## src/rtl/rice_core_pkg.sv

```systemverilog
// Shared types for the rice core execute stage: divider operation encoding
// and the divider issue/return controller state.
package rice_core_pkg;

   typedef enum logic [3:0] {
      DIV_OP_DIV  = 4'b0001,
      DIV_OP_DIVU = 4'b0010,
      DIV_OP_REM  = 4'b0100,
      DIV_OP_REMU = 4'b1000
   } rice_core_div_operation;

   typedef enum logic [1:0] {
      IDLE,
      BUSY,
      DRAIN,
      DONE
   } rice_core_div_issue_state;

endpackage

```

## src/rtl/rice_core_div_issue.sv

```systemverilog
// Issue/return controller in front of rice_core_div: holds one divide request,
// keeps the divider fed until it answers, and returns the result to writeback.
module rice_core_div_issue
   import rice_core_pkg::*;
#(
   parameter int XLEN      = 32,
   parameter int TAG_WIDTH = 5
) (
   input  logic                   i_clk,
   input  logic                   i_rst_n,
   input  logic                   i_flush,

   input  logic                   i_req_valid,
   output logic                   o_req_ready,
   input  logic [XLEN-1:0]        i_req_rs1,
   input  logic [XLEN-1:0]        i_req_rs2,
   input  rice_core_div_operation i_req_op,
   input  logic [TAG_WIDTH-1:0]   i_req_rd,

   output logic                   o_div_valid,
   output logic [XLEN-1:0]        o_div_rs1,
   output logic [XLEN-1:0]        o_div_rs2,
   output rice_core_div_operation o_div_op,
   input  logic                   i_div_result_valid,
   input  logic [XLEN-1:0]        i_div_result,

   output logic                   o_rsp_valid,
   input  logic                   i_rsp_ready,
   output logic [XLEN-1:0]        o_rsp_result,
   output logic [TAG_WIDTH-1:0]   o_rsp_rd
);

   rice_core_div_issue_state state_q, state_d;

   logic [XLEN-1:0]        rs1_q, rs1_d;
   logic [XLEN-1:0]        rs2_q, rs2_d;
   rice_core_div_operation op_q, op_d;
   logic [TAG_WIDTH-1:0]   rd_q, rd_d;
   logic [XLEN-1:0]        result_q, result_d;

   // NOTE: every output and _d signal gets a default before the case so no
   // path through the block can leave one unassigned and infer a latch.
   always_comb begin
      state_d     = state_q;
      rs1_d       = rs1_q;
      rs2_d       = rs2_q;
      op_d        = op_q;
      rd_d        = rd_q;
      result_d    = result_q;
      o_req_ready = 1'b0;
      o_div_valid = 1'b0;
      o_rsp_valid = 1'b0;

      unique case (state_q)
         IDLE: begin
            o_req_ready = 1'b1;
            if (i_req_valid && !i_flush) begin
               rs1_d   = i_req_rs1;
               rs2_d   = i_req_rs2;
               op_d    = i_req_op;
               rd_d    = i_req_rd;
               state_d = BUSY;
            end
         end
         BUSY: begin
            o_div_valid = 1'b1;
            if (i_div_result_valid) begin
               if (i_flush) begin
                  state_d = IDLE;
               end else begin
                  result_d = i_div_result;
                  state_d  = DONE;
               end
            end else if (i_flush) begin
               state_d = DRAIN;
            end
         end
         DRAIN: begin
            // The divider only counts while valid is high, so it must be run
            // to completion before it can accept a new operation.
            o_div_valid = 1'b1;
            if (i_div_result_valid) begin
               state_d = IDLE;
            end
         end
         DONE: begin
            o_rsp_valid = 1'b1;
            if (i_flush || i_rsp_ready) begin
               state_d = IDLE;
            end
         end
         default: begin
            state_d = IDLE;
         end
      endcase
   end

   // NOTE: sequential state uses non-blocking assignments only, so every
   // flop samples the pre-edge value of every other flop.
   always_ff @(posedge i_clk or negedge i_rst_n) begin
      if (!i_rst_n) begin
         state_q <= IDLE;
      end else begin
         state_q <= state_d;
      end
   end

   // NOTE: the data registers carry no reset; they are only observed while
   // the FSM says they hold a live request or response.
   always_ff @(posedge i_clk) begin
      rs1_q    <= rs1_d;
      rs2_q    <= rs2_d;
      op_q     <= op_d;
      rd_q     <= rd_d;
      result_q <= result_d;
   end

   assign o_div_rs1    = rs1_q;
   assign o_div_rs2    = rs2_q;
   assign o_div_op     = op_q;
   assign o_rsp_result = result_q;
   assign o_rsp_rd     = rd_q;

endmodule

```

## config.mk

```make
export PLATFORM = asap7
export DESIGN_NAME = rice_core_div_issue
export DESIGN_NICKNAME = d
export VERILOG_FILES = /design/src/rtl/rice_core_pkg.sv /design/src/rtl/rice_core_div_issue.sv
export SDC_FILE = /design/constraint.sdc
export NUM_CORES = 1
export LEC_CHECK = 0
export ABC_AREA = 1
export ABC_CLOCK_PERIOD_IN_PS = 385
export BUFFER_PORTS_ARGS = -buffer_cell BUFx2_ASAP7_75t_R
export CORE_MARGIN = 1.2
export CORE_UTILIZATION = 46
export CORNER = BC
export CTS_BUF_LIST = BUFx4_ASAP7_75t_R
export DETAILED_ROUTE_END_ITERATION = 10
export PLACE_DENSITY = 0.78
export SETUP_SLACK_MARGIN = 2.0
export SLEW_MARGIN = 20
export SYNTH_ARGS = -nofsm -noshare
export SYNTH_HDL_FRONTEND = slang
export SYNTH_SLANG_ARGS = --single-unit
```

## constraint.sdc

```tcl
# times in ps, capacitances in fF
create_clock -name i_clk -period 385 [get_ports i_clk]
set_input_delay 77 -clock i_clk [delete_from_list [all_inputs] [get_ports i_clk]]
set_output_delay 77 -clock i_clk [all_outputs]
set_load 5 [all_outputs]
```

## asap7_excerpts/config.mk

```make
# Some lines of asap7/config.mk
# The design's config.mk overrides what is set with ?=.
export DONT_USE_CELLS          = *x1p*_ASAP7* *xp*_ASAP7*
export DONT_USE_CELLS          += SDF* ICG*
export IO_PLACER_H             ?= M4
export IO_PLACER_V             ?= M5
export MIN_ROUTING_LAYER       ?= M2
export MIN_CLK_ROUTING_LAYER   ?= M4
export MAX_ROUTING_LAYER       ?= M7
```

## asap7_excerpts/tech.lef

```lef
# Some lines of asap7/lef/asap7_tech_1x_201209.lef
LAYER M2
  TYPE ROUTING ;
  DIRECTION HORIZONTAL ;
  WIDTH 0.018 ;
  PITCH 0.045 0.036 ;
END M2
LAYER M3
  TYPE ROUTING ;
  DIRECTION VERTICAL ;
  PITCH 0.036 ;
  WIDTH 0.018 ;
END M3
LAYER M4
  TYPE ROUTING ;
  DIRECTION HORIZONTAL ;
  PITCH 0.048 ;
  WIDTH 0.024 ;
END M4
LAYER M5
  TYPE ROUTING ;
  DIRECTION VERTICAL ;
  PITCH 0.048 ;
  WIDTH 0.024 ;
END M5
LAYER M6
  TYPE ROUTING ;
  DIRECTION HORIZONTAL ;
  PITCH 0.064 ;
  WIDTH 0.032 ;
END M6
LAYER M7
  TYPE ROUTING ;
  DIRECTION VERTICAL ;
  PITCH 0.064 ;
  WIDTH 0.032 ;
  TYPE ROUTING ;
  DIRECTION VERTICAL ;
END M7
# Some lines of asap7/lef/asap7sc7p5t_28_R_1x_220121a.lef
SITE asap7sc7p5t
  CLASS CORE ;
  SIZE 0.054 BY 0.270 ;
END asap7sc7p5t
```

## asap7_excerpts/setRC.tcl

```tcl
# Some lines of asap7/setRC.tcl
# kohm/um and fF/um, for estimates until the routed wires are extracted.
set_layer_rc -layer M2 -resistance 4.62311E-02 -capacitance 1.84542E-01
set_layer_rc -layer M3 -resistance 3.63251E-02 -capacitance 1.53955E-01
set_layer_rc -layer M4 -resistance 2.03083E-02 -capacitance 1.89434E-01
set_layer_rc -layer M5 -resistance 1.93005E-02 -capacitance 1.71593E-01
set_layer_rc -layer M6 -resistance 1.18619E-02 -capacitance 1.76146E-01
set_layer_rc -layer M7 -resistance 1.25311E-02 -capacitance 1.47030E-01
set_wire_rc -signal -resistance 3.23151E-02 -capacitance 1.73323E-01
set_wire_rc -clock -resistance 5.13971E-02 -capacitance 1.44549E-01
```

## asap7_excerpts/cells.lib

```liberty
/* An excerpt, not the whole library; the values are those that the flow read. It holds, for a
   selection of cell families, the type with the most instances after synthesis of the first run. It
   also covers part of the worst setup path after synthesis of the first run. Delay tables are given
   for some arcs of that path. All files have the units and conditions of the first. Other cells,
   attributes and tables are omitted. */
/* asap7/lib/NLDM/asap7sc7p5t_AO_RVT_FF_nldm_211120.lib.gz */
library (asap7sc7p5t_AO_RVT_FF_nldm_211120) {
  delay_model : table_lookup;
  capacitive_load_unit (1,ff);
  leakage_power_unit : "1pW";
  time_unit : "1ps";
  voltage_unit : "1V";
  input_threshold_pct_fall : 50;
  input_threshold_pct_rise : 50;
  nom_temperature : 0;
  nom_voltage : 0.77;
  output_threshold_pct_fall : 50;
  output_threshold_pct_rise : 50;
  slew_lower_threshold_pct_fall : 10;
  slew_lower_threshold_pct_rise : 10;
  slew_upper_threshold_pct_fall : 90;
  slew_upper_threshold_pct_rise : 90;
  operating_conditions (PVT_0P77V_0C) {
    process : 1;
    temperature : 0;
    voltage : 0.77;
  }
  cell (AO21x2_ASAP7_75t_R) {
    area : 0.10206;
    leakage_power () {
      value : 117.924;
    }
    pin (Y) {
      direction : output;
      function : "(A1 * A2) + (B)";
    }
    pin (A1) {
      direction : input;
      capacitance : 0.619635;
    }
    pin (A2) {
      direction : input;
      capacitance : 0.635558;
    }
    pin (B) {
      direction : input;
      capacitance : 0.635811;
    }
  }
}
/* asap7/lib/NLDM/asap7sc7p5t_INVBUF_RVT_FF_nldm_220122.lib.gz */
library (asap7sc7p5t_INVBUF_RVT_FF_nldm_211120) {
  lu_table_template (delay_template_7x7_x1) {
    variable_1 : input_net_transition;
    variable_2 : total_output_net_capacitance;
  }
  cell (INVx1_ASAP7_75t_R) {
    area : 0.04374;
    leakage_power () {
      value : 32.6162;
    }
    pin (Y) {
      direction : output;
      function : "!A";
    }
    pin (A) {
      direction : input;
      capacitance : 0.683716;
    }
  }
  cell (INVx4_ASAP7_75t_R) {
    area : 0.08748;
    pin (Y) {
      direction : output;
      function : "!A";
      timing () {
        related_pin : "A";
        timing_sense : negative_unate;
        timing_type : combinational;
        cell_fall (delay_template_7x7_x1) {
          index_1 ("5, 10, 20, 40, 80, 160, 320");
          index_2 ("2.88, 5.76, 11.52, 23.04, 46.08, 92.16, 184.32");
          values ( \
            "4.56909, 6.31053, 9.6692, 16.4272, 29.8841, 56.7932, 110.66", \
            "5.67323, 7.83062, 11.2904, 18.0819, 31.5197, 58.4424, 112.362", \
            "7.1301, 9.94438, 14.2799, 21.2275, 34.5798, 61.6014, 115.509", \
            "8.92144, 12.7233, 18.5092, 27.2137, 41.056, 68.0348, 121.801", \
            "11.0377, 16.0549, 23.7121, 35.4565, 53.0595, 80.7491, 134.192", \
            "13.2269, 19.9638, 30.1492, 45.7458, 69.2429, 104.854, 160.627", \
            "14.8096, 23.8453, 37.647, 58.6585, 90.0325, 136.844, 208.009" \
          );
        }
      }
    }
    pin (A) {
      direction : input;
      capacitance : 2.5933;
    }
  }
}
/* asap7/lib/NLDM/asap7sc7p5t_SIMPLE_RVT_FF_nldm_211120.lib.gz */
library (asap7sc7p5t_SIMPLE_RVT_FF_nldm_250407) {
  lu_table_template (delay_template_7x7) {
    variable_1 : input_net_transition;
    variable_2 : total_output_net_capacitance;
  }
  cell (AND3x1_ASAP7_75t_R) {
    area : 0.08748;
    cell_leakage_power : 64.4823;
    leakage_power () {
      value : 64.4823;
    }
    pin (Y) {
      direction : output;
      function : "(A * B * C)";
    }
    pin (A) {
      direction : input;
      capacitance : 0.653322;
    }
    pin (B) {
      direction : input;
      capacitance : 0.612447;
    }
    pin (C) {
      direction : input;
      capacitance : 0.645417;
    }
  }
  cell (NAND2x1_ASAP7_75t_R) {
    area : 0.08748;
    cell_leakage_power : 73.0228;
    leakage_power () {
      value : 73.0228;
    }
    pin (Y) {
      direction : output;
      function : "(!A) + (!B)";
    }
    pin (A) {
      direction : input;
      capacitance : 1.07898;
    }
    pin (B) {
      direction : input;
      capacitance : 1.08055;
    }
  }
  cell (NAND2x2_ASAP7_75t_R) {
    area : 0.1458;
    pin (Y) {
      direction : output;
      function : "(!A) + (!B)";
      timing () {
        related_pin : "B";
        timing_sense : negative_unate;
        timing_type : combinational;
        cell_rise (delay_template_7x7) {
          index_1 ("5, 10, 20, 40, 80, 160, 320");
          index_2 ("1.44, 2.88, 5.76, 11.52, 23.04, 46.08, 92.16");
          values ( \
            "6.34255, 8.44249, 12.4331, 20.1678, 35.4578, 65.9191, 126.773", \
            "7.92297, 10.0419, 14.0515, 21.8378, 37.182, 67.673, 128.519", \
            "10.1703, 12.9648, 17.418, 25.23, 40.6147, 71.1516, 132.055", \
            "13.4707, 17.103, 22.9483, 32.1045, 47.5638, 78.1597, 139.102", \
            "18.4065, 23.1983, 30.8732, 42.9056, 61.3501, 92.3147, 153.208", \
            "26.0384, 32.2279, 42.4121, 58.3301, 82.613, 119.963, 181.664", \
            "38.362, 46.5426, 59.8287, 80.7345, 113.105, 162.384, 237.035" \
          );
        }
      }
    }
    pin (A) {
      direction : input;
      capacitance : 2.09909;
    }
    pin (B) {
      direction : input;
      capacitance : 2.22176;
    }
  }
}
/* asap7/lib/NLDM/asap7sc7p5t_SEQ_RVT_FF_nldm_220123.lib */
library (asap7sc7p5t_SEQ_RVT_FF_nldm_220123) {
  lu_table_template (delay_template_7x7) {
    variable_1 : input_net_transition;
    variable_2 : total_output_net_capacitance;
  }
  cell (DFFASRHQNx1_ASAP7_75t_R) {
    area : 0.37908;
    pin (QN) {
      direction : output;
      function : "IQN";
      timing () {
        related_pin : "CLK";
        timing_sense : non_unate;
        timing_type : rising_edge;
        cell_fall (delay_template_7x7) {
          index_1 ("5, 10, 20, 40, 80, 160, 320");
          index_2 ("0.72, 1.44, 2.88, 5.76, 11.52, 23.04, 46.08");
          values ( \
            "36.5224, 40.4407, 46.7566, 56.3899, 71.9257, 99.6584, 153.253", \
            "38.0546, 41.9779, 48.2945, 57.9249, 73.4601, 101.169, 154.744", \
            "40.8568, 44.7739, 51.0991, 60.73, 76.2625, 103.966, 157.508", \
            "45.0069, 48.9207, 55.2367, 64.8754, 80.4174, 108.155, 161.747", \
            "50.5199, 54.4289, 60.7485, 70.3828, 85.9414, 113.695, 167.257", \
            "57.7569, 61.6462, 67.9493, 77.5765, 93.1119, 120.851, 174.49", \
            "66.8251, 70.6945, 76.9778, 86.5942, 102.135, 129.85, 183.41" \
          );
        }
      }
    }
    pin (CLK) {
      direction : input;
      capacitance : 0.503152;
    }
    pin (D) {
      direction : input;
      capacitance : 0.623429;
    }
    pin (RESETN) {
      direction : input;
      capacitance : 0.802909;
    }
    pin (SETN) {
      direction : input;
      capacitance : 1.16446;
    }
    ff (IQN,IQNN) {
      clear : "!SETN";
      clocked_on : "CLK";
      next_state : "!D";
      preset : "!RESETN";
    }
  }
  cell (DFFHQNx1_ASAP7_75t_R) {
    area : 0.2916;
    leakage_power () {
      value : 150.698;
    }
    pin (QN) {
      direction : output;
      function : "IQN";
    }
    pin (CLK) {
      direction : input;
      capacitance : 0.52201;
    }
    pin (D) {
      direction : input;
      capacitance : 0.62135;
    }
    ff (IQN,IQNN) {
      clocked_on : "CLK";
      next_state : "!D";
    }
  }
}
```

Cells and area after synthesis of the first run, for the excerpt's cell types --
Cells by type:
- INVx1 | number 108, area 4.724 µm²
- DFFHQNx1 | number 105, area 30.618 µm²
- AND3x1 | number 73, area 6.386 µm²
- AO21x2 | number 56, area 5.715 µm²
- NAND2x1 | number 37, area 3.237 µm²
- NAND2x2 | number 3, area 0.437 µm²
- DFFASRHQNx1 | number 2, area 0.758 µm²
- INVx4 | number 2, area 0.175 µm²
- other types (17) | number 98, area 11.285 µm²
- all cells | number 484, area 63.336 µm²

Worst setup path after synthesis of the first run, arc by arc --
Ideal clock, no wire load.
Launch: path kind register to output, clock arrival at the launching flip-flop 0.0 ps
Arc by arc:
- DFFASRHQNx1 | timing arc CLK -> QN, edges rise -> fall, slew at the input 0.0 ps, output load 6.99 fF, arc delay 58.2 ps
- NAND2x2 | timing arc B -> Y, edges fall -> rise, slew at the input 46.1 ps, output load 4.89 fF, arc delay 22.3 ps
- INVx4 | timing arc A -> Y, edges rise -> fall, slew at the input 26.2 ps, output load 5.40 fF, arc delay 10.4 ps
- BUFx12f | timing arc A -> Y, edges fall -> fall, slew at the input 12.8 ps, output load 11.86 fF, arc delay 16.5 ps
- BUFx12f | timing arc A -> Y, edges fall -> fall, slew at the input 9.6 ps, output load 10.88 fF, arc delay 15.3 ps
End of the path: data arrival time 122.7 ps, required time 308.0 ps, slack 185.3 ps

==> results.json, run 1 <==
{
  "outcome": "complete, no violations",
  "finalSetupTns_ps": 0,
  "power.density_nw_per_um2": 28830,
  "clk_pin_slew_ps": 22,
  "relSlewSlack_pct": 52.63,
  "port_buffers": 218,
  "cts_sinks": 107,
  "end_kind": "primary output",
  "hold_path.class": "in2async",
  "dp_cells": 759,
  "clockPowerShare_pct": 8.7,
  "internal_power_mw": 1.343,
  "cap_violations": 0,
  "finalWirelength_um": 1400,
  "reg2reg_to": "o_div_op[1]$_DFFE_PP_",
  "diodes": 0,
  "htree_levels": 3,
  "seq_power_share_pct": 39.0,
  "slew_viol_final": 0,
  "design_area_um2": 78.88,
  "crit_chain": "NAND2x2, INVx4, BUFx2",
  "final_util_pct": 59.63,
  "layout_common_cells": "218 x BUFx2, 108 x INVx1, 105 x DFFHQNx1",
  "clk_latency_ps": 48,
  "final_cells": 774,
  "critPathMaxFanout": 75,
  "rsz0062_at_grt": "false",
  "p_sw_share_pct": 40.95,
  "die_width_um": 14.13,
  "cp.required_ps": 308,
  "mostFrequentLayoutCell": "BUFx2",
  "cts_tree": "built",
  "drc": 0,
  "yosys_warnings": 1,
  "p_leak_nw": 44.95,
  "vias_per_cell": 6.072,
  "vias": 4700,
  "grt_use_total_pct": 8.396,
  "cp_slowest_cell": "DFFASRHQNx1",
  "gp_congestion": 0.5578,
  "setup_violations": 0,
  "ant_nets": 0,
  "tightest_slew_ps": 151.6,
  "crit_family": "buffers and inverters",
  "cts-resized-gates": 0,
  "die_h_um": 14.13,
  "p_comb_share_pct": 52.3,
  "ys_ff_latch": 107,
  "start_util_pct": 47.88,
  "crit_arrival_ps": 229,
  "root_buffer": "BUFx4",
  "max_stage_delay_ps": 69,
  "max_freq_mhz": 3270,
  "layout.nets": 797,
  "hold_violations": 0,
  "synth_area_um2": 63.34,
  "routedWlPerCell_um": 1.809,
  "fp.dieArea_um2": 199.7,
  "final_layout_size_suffix_gt1_share_pct": 48.41,
  "crit_buf_inv": 2,
  "setup_ws_ps": 79.22,
  "grt_pass1_vias": 4660,
  "ir_worst_vdd_uv": 7828,
  "r2r_setup_slack_ps": 126,
  "timing.final.crit_share_pct": 79.42,
  "std_cell_rows": 42,
  "numCtsBuffers": 9,
  "ios": 219,
  "critPathLaunchType": "register",
  "grt_pass1_wl_um": 2134,
  "placed_area_um2": 77.55,
  "syn_inst": 484,
  "syn_avg_cell_area_um2": 0.1309,
  "yosysUniqueCellTypes": 25,
  "skew_ps": 2.451,
  "worst_r2r_startpoint": "state_q[1]$_DFFE_PN0P_",
  "finalCriticalPeriod_ps": 305.8,
  "grt_max_degree": 76,
  "crit_type": "reg2out",
  "pre_cts_ws_ps": 115.3,
  "clk_path_buf_depth": 2,
  "post-cts-setup-buffers": 0,
  "coreArea_um2": 132.3,
  "drt-pass1-iter-count": 3,
  "grt_overflow_total": 0,
  "first_iter_violations": 112,
  "p_switching_mw": 0.9311,
  "place_hpwl_um": 1091,
  "syn_to_final_growth_pct": 24.54,
  "seq_area_frac_synth_pct": 49.54,
  "reg2regPathDepth": 5,
  "ctsHoldBuffers": 0
}
-- metrics by stage --
| stage | hold WS [ps] | total power, mW |
|---|---|---|
| floorplan | 43.81 | 1.864 |
| global placement | 44.68 | 2.085 |
| detailed placement | 44.78 | 2.099 |
| CTS | 15.62 | 2.286 |
| global route | 13.91 | 2.345 |
| finish | 17.48 | 2.274 |
-- cells in the mapped netlist --
cell type / number / area share [%]
INVx1: 108 / 7.5
DFFHQNx1: 105 / 48
AND3x1: 73 / 10
AO21x2: 56 / 9.0
NAND2x1: 37 / 5.1
OA21x2: 32 / 5.2
AO21x1: 17 / 2.3
BUFx6f: 13 / 3.0
BUFx2: 8 / 0.92
BUFx12f: 6 / 2.5
NOR2x1: 4 / 0.55
AOI21x1: 3 / 0.55
BUFx4f: 3 / 0.55
NAND2x2: 3 / 0.69
OAI21x1: 3 / 0.55
DFFASRHQNx1: 2 / 1.2
INVx4: 2 / 0.28
NAND3x1: 2 / 0.51
AND2x2: 1 / 0.14
BUFx3: 1 / 0.14
INVx2: 1 / 0.092
NOR2x2: 1 / 0.23
OR2x6: 1 / 0.28
TIEHIx1: 1 / 0.069
XOR2x2: 1 / 0.25
-- state kept, by name (all words and copies together) (netlist names) --
name          count
o_div_rs1        32
o_div_rs2        32
o_rsp_result     32
o_rsp_rd          5
o_div_op          4
state_q           2
-- worst max path at each step --
stage,start,end,slack [ps],cells past startpoint
6_report,state_q[1]$_DFFE_PN0P_,o_req_ready,79,3
5_1_grt,state_q[1]$_DFFE_PN0P_,o_req_ready,70,3
4_1_cts,state_q[1]$_DFFE_PN0P_,o_req_ready,77,3
3_5_place_dp,state_q[1]$_DFFE_PN0P_,o_div_rs2[1]$_DFFE_PP_,115,5
3_3_place_gp,state_q[1]$_DFFE_PN0P_,o_div_rs1[19]$_DFFE_PP_,120,5
2_1_floorplan,state_q[0]$_DFFE_PN0P_,o_req_ready,185,4
-- metal layers --
| metal | wire, um | GRT usage (%) |
|---|---|---|
| M6 | 0 | 0 |
| M2 | 521 | 17.63 |
| M5 | 100 | 4.190 |
| M7 | 0 | 0 |
| M3 | 524 | 13.92 |
| M4 | 254 | 6.247 |
-- cell families after synthesis --
logic type | count (synthesis) | share of synthesized area [%]
other cells | 1 | 0.06906
compound gates | 111 | 17.63
xor+xnor | 1 | 0.2532
buf+inv | 142 | 14.92
simple gates | 122 | 17.59
flops | 107 | 49.54
-- layout make-up --
class / count / area [um2]
Clock buffer: 10 / 1.021
Clock inverter: 5 / 0.3062
Fill cell: 683 / 53.39
Inverter: 111 / 4.957
Multi-Input combinational cell: 234 / 22.47
Sequential cell: 107 / 31.38
Tap cell: 84 / 2.449
Tie cell: 2 / 0.08748
Timing Repair Buffer: 221 / 16.21
-- power groups by stage --
stage	Clock [mW]	Sequential (mW)	Combinational, mW
after floorplan	0	0.895	0.969
final	0.198	0.887	1.19
after global routing	0.212	0.897	1.24
after detailed placement	0	0.907	1.19
after CTS	0.201	0.889	1.20
after global placement	0	0.905	1.18
-- worst reg2reg max path: stages, from the launching register on --
cell	delay, ps
DFFASRHQNx1	69
NAND2x2	28
INVx4	34
NAND2x2	49
BUFx3	36
AO21x2	35
Note: power is estimated with default switching activity, not from simulation.
==> inputs of run 2 (changes only) <==
ABC_AREA = 0   (was 1)
ABC_CLOCK_PERIOD_IN_PS = 274   (was 385)
CORE_UTILIZATION = 45   (was 46)
PLACE_DENSITY = 0.79   (was 0.78)
clock period = 274 ps   (was 385 ps; I/O delays follow)
==> results.json, run 2 <==
{
  "synth_area_um2": 64.12,
  "relSlewSlack_pct": 43.54,
  "critPathLaunchType": "register",
  "max_freq_mhz": 3929,
  "syn_avg_cell_area_um2": 0.1288,
  "synth-simple-area-share_pct": 20.10,
  "coreArea_um2": 137.9,
  "syn_to_final_growth_pct": 25.49,
  "grt_pass1_wl_um": 2479,
  "synth.area.top_cells": "DFFHQNx1 48%, AND5x1 19%, AO21x1 13%",
  "grt_pass1_vias": 4959,
  "finalSetupTns_ps": 0,
  "synth-xor-area-share_pct": 0.5002,
  "cp_slowest_cell": "DFFASRHQNx1",
  "cp.required_ps": 219,
  "wl_m3_um": 683,
  "std_cell_rows": 43,
  "skew_ps": 2.443,
  "slew_viol_final": 0,
  "routedWlPerCell_um": 2.087,
  "p_comb_share_pct": 44.6,
  "seq_power_share_pct": 42.4,
  "finalCriticalPeriod_ps": 254.5,
  "diodes": 0,
  "wl_m2_um": 586,
  "clk_path_buf_depth": 2,
  "cts_sinks": 107,
  "yosysUniqueCellTypes": 20,
  "synth_compound_gate_area_share_pct": 15.21,
  "fp.dieArea_um2": 205.6,
  "port_buffers": 218,
  "root_buffer": "BUFx4",
  "internal_power_mw": 1.413,
  "synth_comb_area_leader": "simple AND/OR/NAND/NOR gates",
  "die_h_um": 14.34,
  "gp_congestion": 0.5756,
  "crit_arrival_ps": 200,
  "numCtsBuffers": 9,
  "drc": 0,
  "setup_violations": 0,
  "final_layout_size_suffix_gt1_share_pct": 38.37,
  "ant_nets": 0,
  "grt_use_total_pct": 9.177,
  "timing.final.crit_share_pct": 92.90,
  "hold_ws_ps": 6.720,
  "fill_cells": 720,
  "power.density_nw_per_um2": 28820,
  "clockPowerShare_pct": 13.0,
  "final_util_pct": 58.34,
  "synth_ff_type": "DFFHQNx1",
  "p_total_mw": 2.319,
  "ios": 219,
  "vias_per_cell": 7.102,
  "ir_worst_vdd_uv": 8619,
  "drt-pass1-iter-count": 4,
  "postSynth.asyncResetShare_pct": 1.869,
  "yosys_warnings": 1,
  "clk_pin_slew_ps": 22,
  "cts_tree": "built",
  "crit_chain": "BUFx6f, XOR2x2, BUFx2",
  "crit_type": "reg2out",
  "ys_ff_latch": 107,
  "syn_inst": 498,
  "cap_violations": 0,
  "outcome": "complete, no violations",
  "vias": 5497,
  "crit_buf_inv": 2,
  "hold_violations": 0,
  "place_hpwl_um": 1162,
  "crit_family": "flip-flops",
  "clk_latency_ps": 49,
  "p_leak_nw": 43.31,
  "p_sw_share_pct": 39.08,
  "p_switching_mw": 0.9064,
  "synth_commonest_cells": "108 x INVx1, 105 x AND5x1, 105 x DFFHQNx1, 95 x AO21x1, 43 x BUFx2",
  "synth-adder-area-share_pct": 0,
  "mostFrequentLayoutCell": "BUFx2",
  "synth_most_common_cell": "INVx1",
  "layout.nets": 794,
  "hold_path.class": "in2async",
  "max_stage_delay_ps": 53,
  "tightest_slew_ps": 180.7,
  "grt_max_degree": 80,
  "synth_top_cell_by_area": "DFFHQNx1",
  "route.m4.wl_um": 244,
  "cts-resized-gates": 0,
  "yosysTopAreaCellShare_pct": 47.75,
  "rsz0062_at_grt": "false",
  "end_kind": "primary output",
  "seq_area_frac_synth_pct": 48.93,
  "die_width_um": 14.34,
  "finalWirelength_um": 1615,
  "first_iter_violations": 163,
  "start_util_pct": 46.49,
  "grt_overflow_total": 0,
  "layout_common_cells": "219 x BUFx2, 108 x INVx1, 105 x AND5x1, 105 x DFFHQNx1, 95 x AO21x1",
  "htree_levels": 3,
  "critPathMaxFanout": 79
}
run 2: changes by cell type after synthesis, moves of 29 or more:
cell,previous run,this run
AND3x1,73,0
AO21x2,56,10
AO21x1,17,95
OA21x2,32,3
AND5x1,0,105
NAND2x1,37,0
BUFx2,8,43
run 2: cells by family after synthesis:
family                 after synthesis
AO/OA/AOI/OAI                      109
flip-flops                         107
other                                1
AND/OR/NAND/NOR                    112
XOR/XNOR                             2
buffers and inverters              167
run 2: repair_timing:
item,CTS,global route
endpoints found under the hold margin,2,0
hold buffers,1,0
setup buffers,0,0
run 2: worst reg2reg max path, stage by stage (launching register included):
cell and delay, ps:
DFFASRHQNx1 53, INVx3 25, OR4x1 45, BUFx3 31
AO21x1 61
run 2: path summary, 6_finish.rpt:
| kind | start | to | slack, ps | cells past startpoint |
|---|---|---|---|---|
| max | state_q[0]$_DFFE_PN0P_ | o_div_valid | 19 | 3 |
| min | i_rst_n | state_q[0]$_DFFE_PN0P_ | 7 | 2 |
| max reg2reg | state_q[0]$_DFFE_PN0P_ | o_div_rs1[1]$_DFFE_PP_ | 59 | 4 |
| min reg2reg | o_rsp_rd[0]$_DFFE_PP_ | o_rsp_rd[0]$_DFFE_PP_ | 45 | 2 |
| min in group i_clk | i_rsp_ready | state_q[0]$_DFFE_PN0P_ | 25 | 3 |
| max in group asynchronous | i_rst_n | state_q[1]$_DFFE_PN0P_ | 254 | 2 |
run 2: power groups by stage:
stage	Sequential, mW	Combinational [mW]	Clock (mW)
2_1_floorplan	1.00	0.752	0
3_3_place_gp	1.01	1.03	0
3_5_place_dp	1.01	1.03	0
4_1_cts	0.984	1.04	0.307
5_1_grt	0.991	1.07	0.324
6_report	0.982	1.03	0.302
run 2: area by class of cell:
cell class	count	area (um2)	share of cell area (%)
multi-input combinational	223	22.96	28.54
clock buffer	10	1.021	1.268
inverter	110	4.855	6.034
sequential	107	31.38	38.99
timing repair buffer	230	17.16	21.33
tie	2	0.08748	0.1087
tap	86	2.508	3.117
clock inverter	6	0.4957	0.6161
run 2: per-layer routing:
metal	part of all wire (%)	global-route usage, %	vias up
M1	-	-	2127
M2	36	20.27	2754
M3	42	15.82	494
M4	15	5.420	122
M5	6.2	4.033	0
M6	0	0	0
M7	0	0	-
run 2: through the flow:
step	setup slack [ps]	cells	instance area (um2)
finish	19.46	774	80.47
global route	16.71	774	80.47
CTS	17.78	774	80.47
detailed placement	70.98	757	78.88
global placement	71.71	757	78.88
floorplan	105.4	499	64.17
==> inputs of run 3 (changes only) <==
CORE_ASPECT_RATIO = 1.4   (was default)
==> results.json, run 3 (synthesis results as in run 2) <==
{
  "outcome": "complete, no violations",
  "slew_viol_final": 0,
  "die_width_um": 12.49,
  "route.m4.wl_um": 212,
  "rsz0062_at_grt": "false",
  "relSlewSlack_pct": 57.92,
  "setup_ws_ps": 30.00,
  "cp_slowest_cell": "DFFASRHQNx1",
  "cts-resized-gates": 0,
  "cts_tree": "built",
  "start_util_pct": 46.36,
  "cap_violations": 0,
  "finalSetupTns_ps": 0,
  "final_layout_size_suffix_gt1_share_pct": 38.28,
  "ios": 219,
  "clk_pin_slew_ps": 24,
  "fill_cells": 759,
  "hold_ws_ps": 4.269,
  "layout_common_cells": "219 x BUFx2, 108 x INVx1, 105 x AND5x1, 105 x DFFHQNx1, 95 x AO21x1",
  "htree_levels": 3,
  "grt_pass1_vias": 5326,
  "place_hpwl_um": 1243,
  "setup_violations": 0,
  "grt_pass1_wl_um": 2534,
  "worst_r2r_startpoint": "state_q[0]$_DFFE_PN0P_",
  "crit_type": "reg2out",
  "std_cell_rows": 51,
  "routedWlPerCell_um": 2.120,
  "critPathLaunchType": "register",
  "wl_m2_um": 526,
  "regArea_um2": 31.38,
  "clk_latency_ps": 50,
  "max_freq_mhz": 4098,
  "gp_congestion": 0.5828,
  "fp.dieArea_um2": 206.3,
  "clk_path_buf_depth": 2,
  "port_buffers": 218,
  "first_iter_violations": 142,
  "vias_per_cell": 7.005,
  "crit_arrival_ps": 189,
  "power.density_nw_per_um2": 28750,
  "syn_to_final_growth_pct": 26.38,
  "crit_chain": "XOR2x2, BUFx2",
  "hold_path.class": "in2async",
  "cts_sinks": 107,
  "root_buffer": "BUFx4",
  "finalWirelength_um": 1673,
  "multi_input_area_um2": 22.96,
  "grt_overflow_total": 0,
  "max_stage_delay_ps": 80,
  "grt_use_total_pct": 9.475,
  "ant_nets": 0,
  "wl_m3_um": 753,
  "die_h_um": 16.52,
  "ir_worst_vdd_uv": 7573,
  "p_leak_nw": 43.18,
  "diodes": 0,
  "cp.required_ps": 219,
  "grt_max_degree": 74,
  "drt-pass1-iter-count": 4,
  "mostFrequentLayoutCell": "BUFx2",
  "coreArea_um2": 138.3,
  "drc": 0,
  "timing.final.crit_share_pct": 89.05,
  "startpoint": "state_q[0]$_DFFE_PN0P_",
  "end_kind": "primary output",
  "pre_cts_ws_ps": 63.17,
  "layout.nets": 793,
  "tightest_slew_ps": 134.6,
  "numCtsBuffers": 9,
  "hold_violations": 0,
  "finalCriticalPeriod_ps": 244.0,
  "critPathMaxFanout": 14,
  "skew_ps": 4.273,
  "vias": 5527
}
==> run 3: final cells by class <==
cell class	instances	share of cell area [%]
sequential	107	38.72
multi-input combinational	223	28.34
timing repair buffer	229	21.00
inverter	110	5.991
tap	102	3.670
clock buffer	9	1.134
clock inverter	7	1.044
tie	2	0.1080
==> run 3: report_power, final <==
part	switching, mW	internal, mW	total [mW]
Clock	0.212	0.0975	0.310
Sequential	0.0618	0.925	0.987
Combinational	0.647	0.385	1.03
==> run 3: through the flow <==
| stage | util, % | power, mW | std cells | area, um2 |
|---|---|---|---|---|
| final | 58.59 | 2.330 | 789 | 81.04 |
| after global routing | 58.59 | 2.391 | 789 | 81.04 |
| after CTS | 58.59 | 2.338 | 789 | 81.04 |
| after detailed placement | 57.26 | 2.047 | 772 | 79.20 |
| after global placement | 57.26 | 2.035 | 772 | 79.20 |
| after floorplan | - | 1.753 | 499 | 64.17 |
==> run 3: timing repair <==
item	CTS	global route
setup buffers	0	0
hold buffers	1	0
hold endpoints to repair	2	0
==> run 3: critical path: cells and delay by family (launching register included) <==
family / cells / cell delay [ps]
buf+inv: 1 / 19
flops: 1 / 80
xor+xnor: 1 / 38
==> run 3: path summary, 6_finish.rpt <==
| kind | endpoint | depth (start not counted) | slack (ps) |
|---|---|---|---|
| min reg2reg | o_rsp_result[7]$_DFFE_PP_ | 2 | 46 |
| max | o_div_valid | 2 | 30 |
| min in group i_clk | state_q[0]$_DFFE_PN0P_ | 3 | 23 |
| max reg2reg | o_div_rs1[17]$_DFFE_PP_ | 4 | 62 |
| max in group asynchronous | state_q[1]$_DFFE_PN0P_ | 2 | 256 |
| min | state_q[0]$_DFFE_PN0P_ | 2 | 4 |
==> run 3: routing by layer <==
| metal | GRT usage, % | up-vias | part of all wire, % |
|---|---|---|---|
| M6 | 0 | 0 | 0 |
| M4 | 4.467 | 159 | 13 |
| M7 | 0 | - | 0 |
| M5 | 6.164 | 2 | 11 |
| M3 | 17.95 | 445 | 45 |
| M2 | 18.20 | 2796 | 31 |
| M1 | - | 2125 | - |
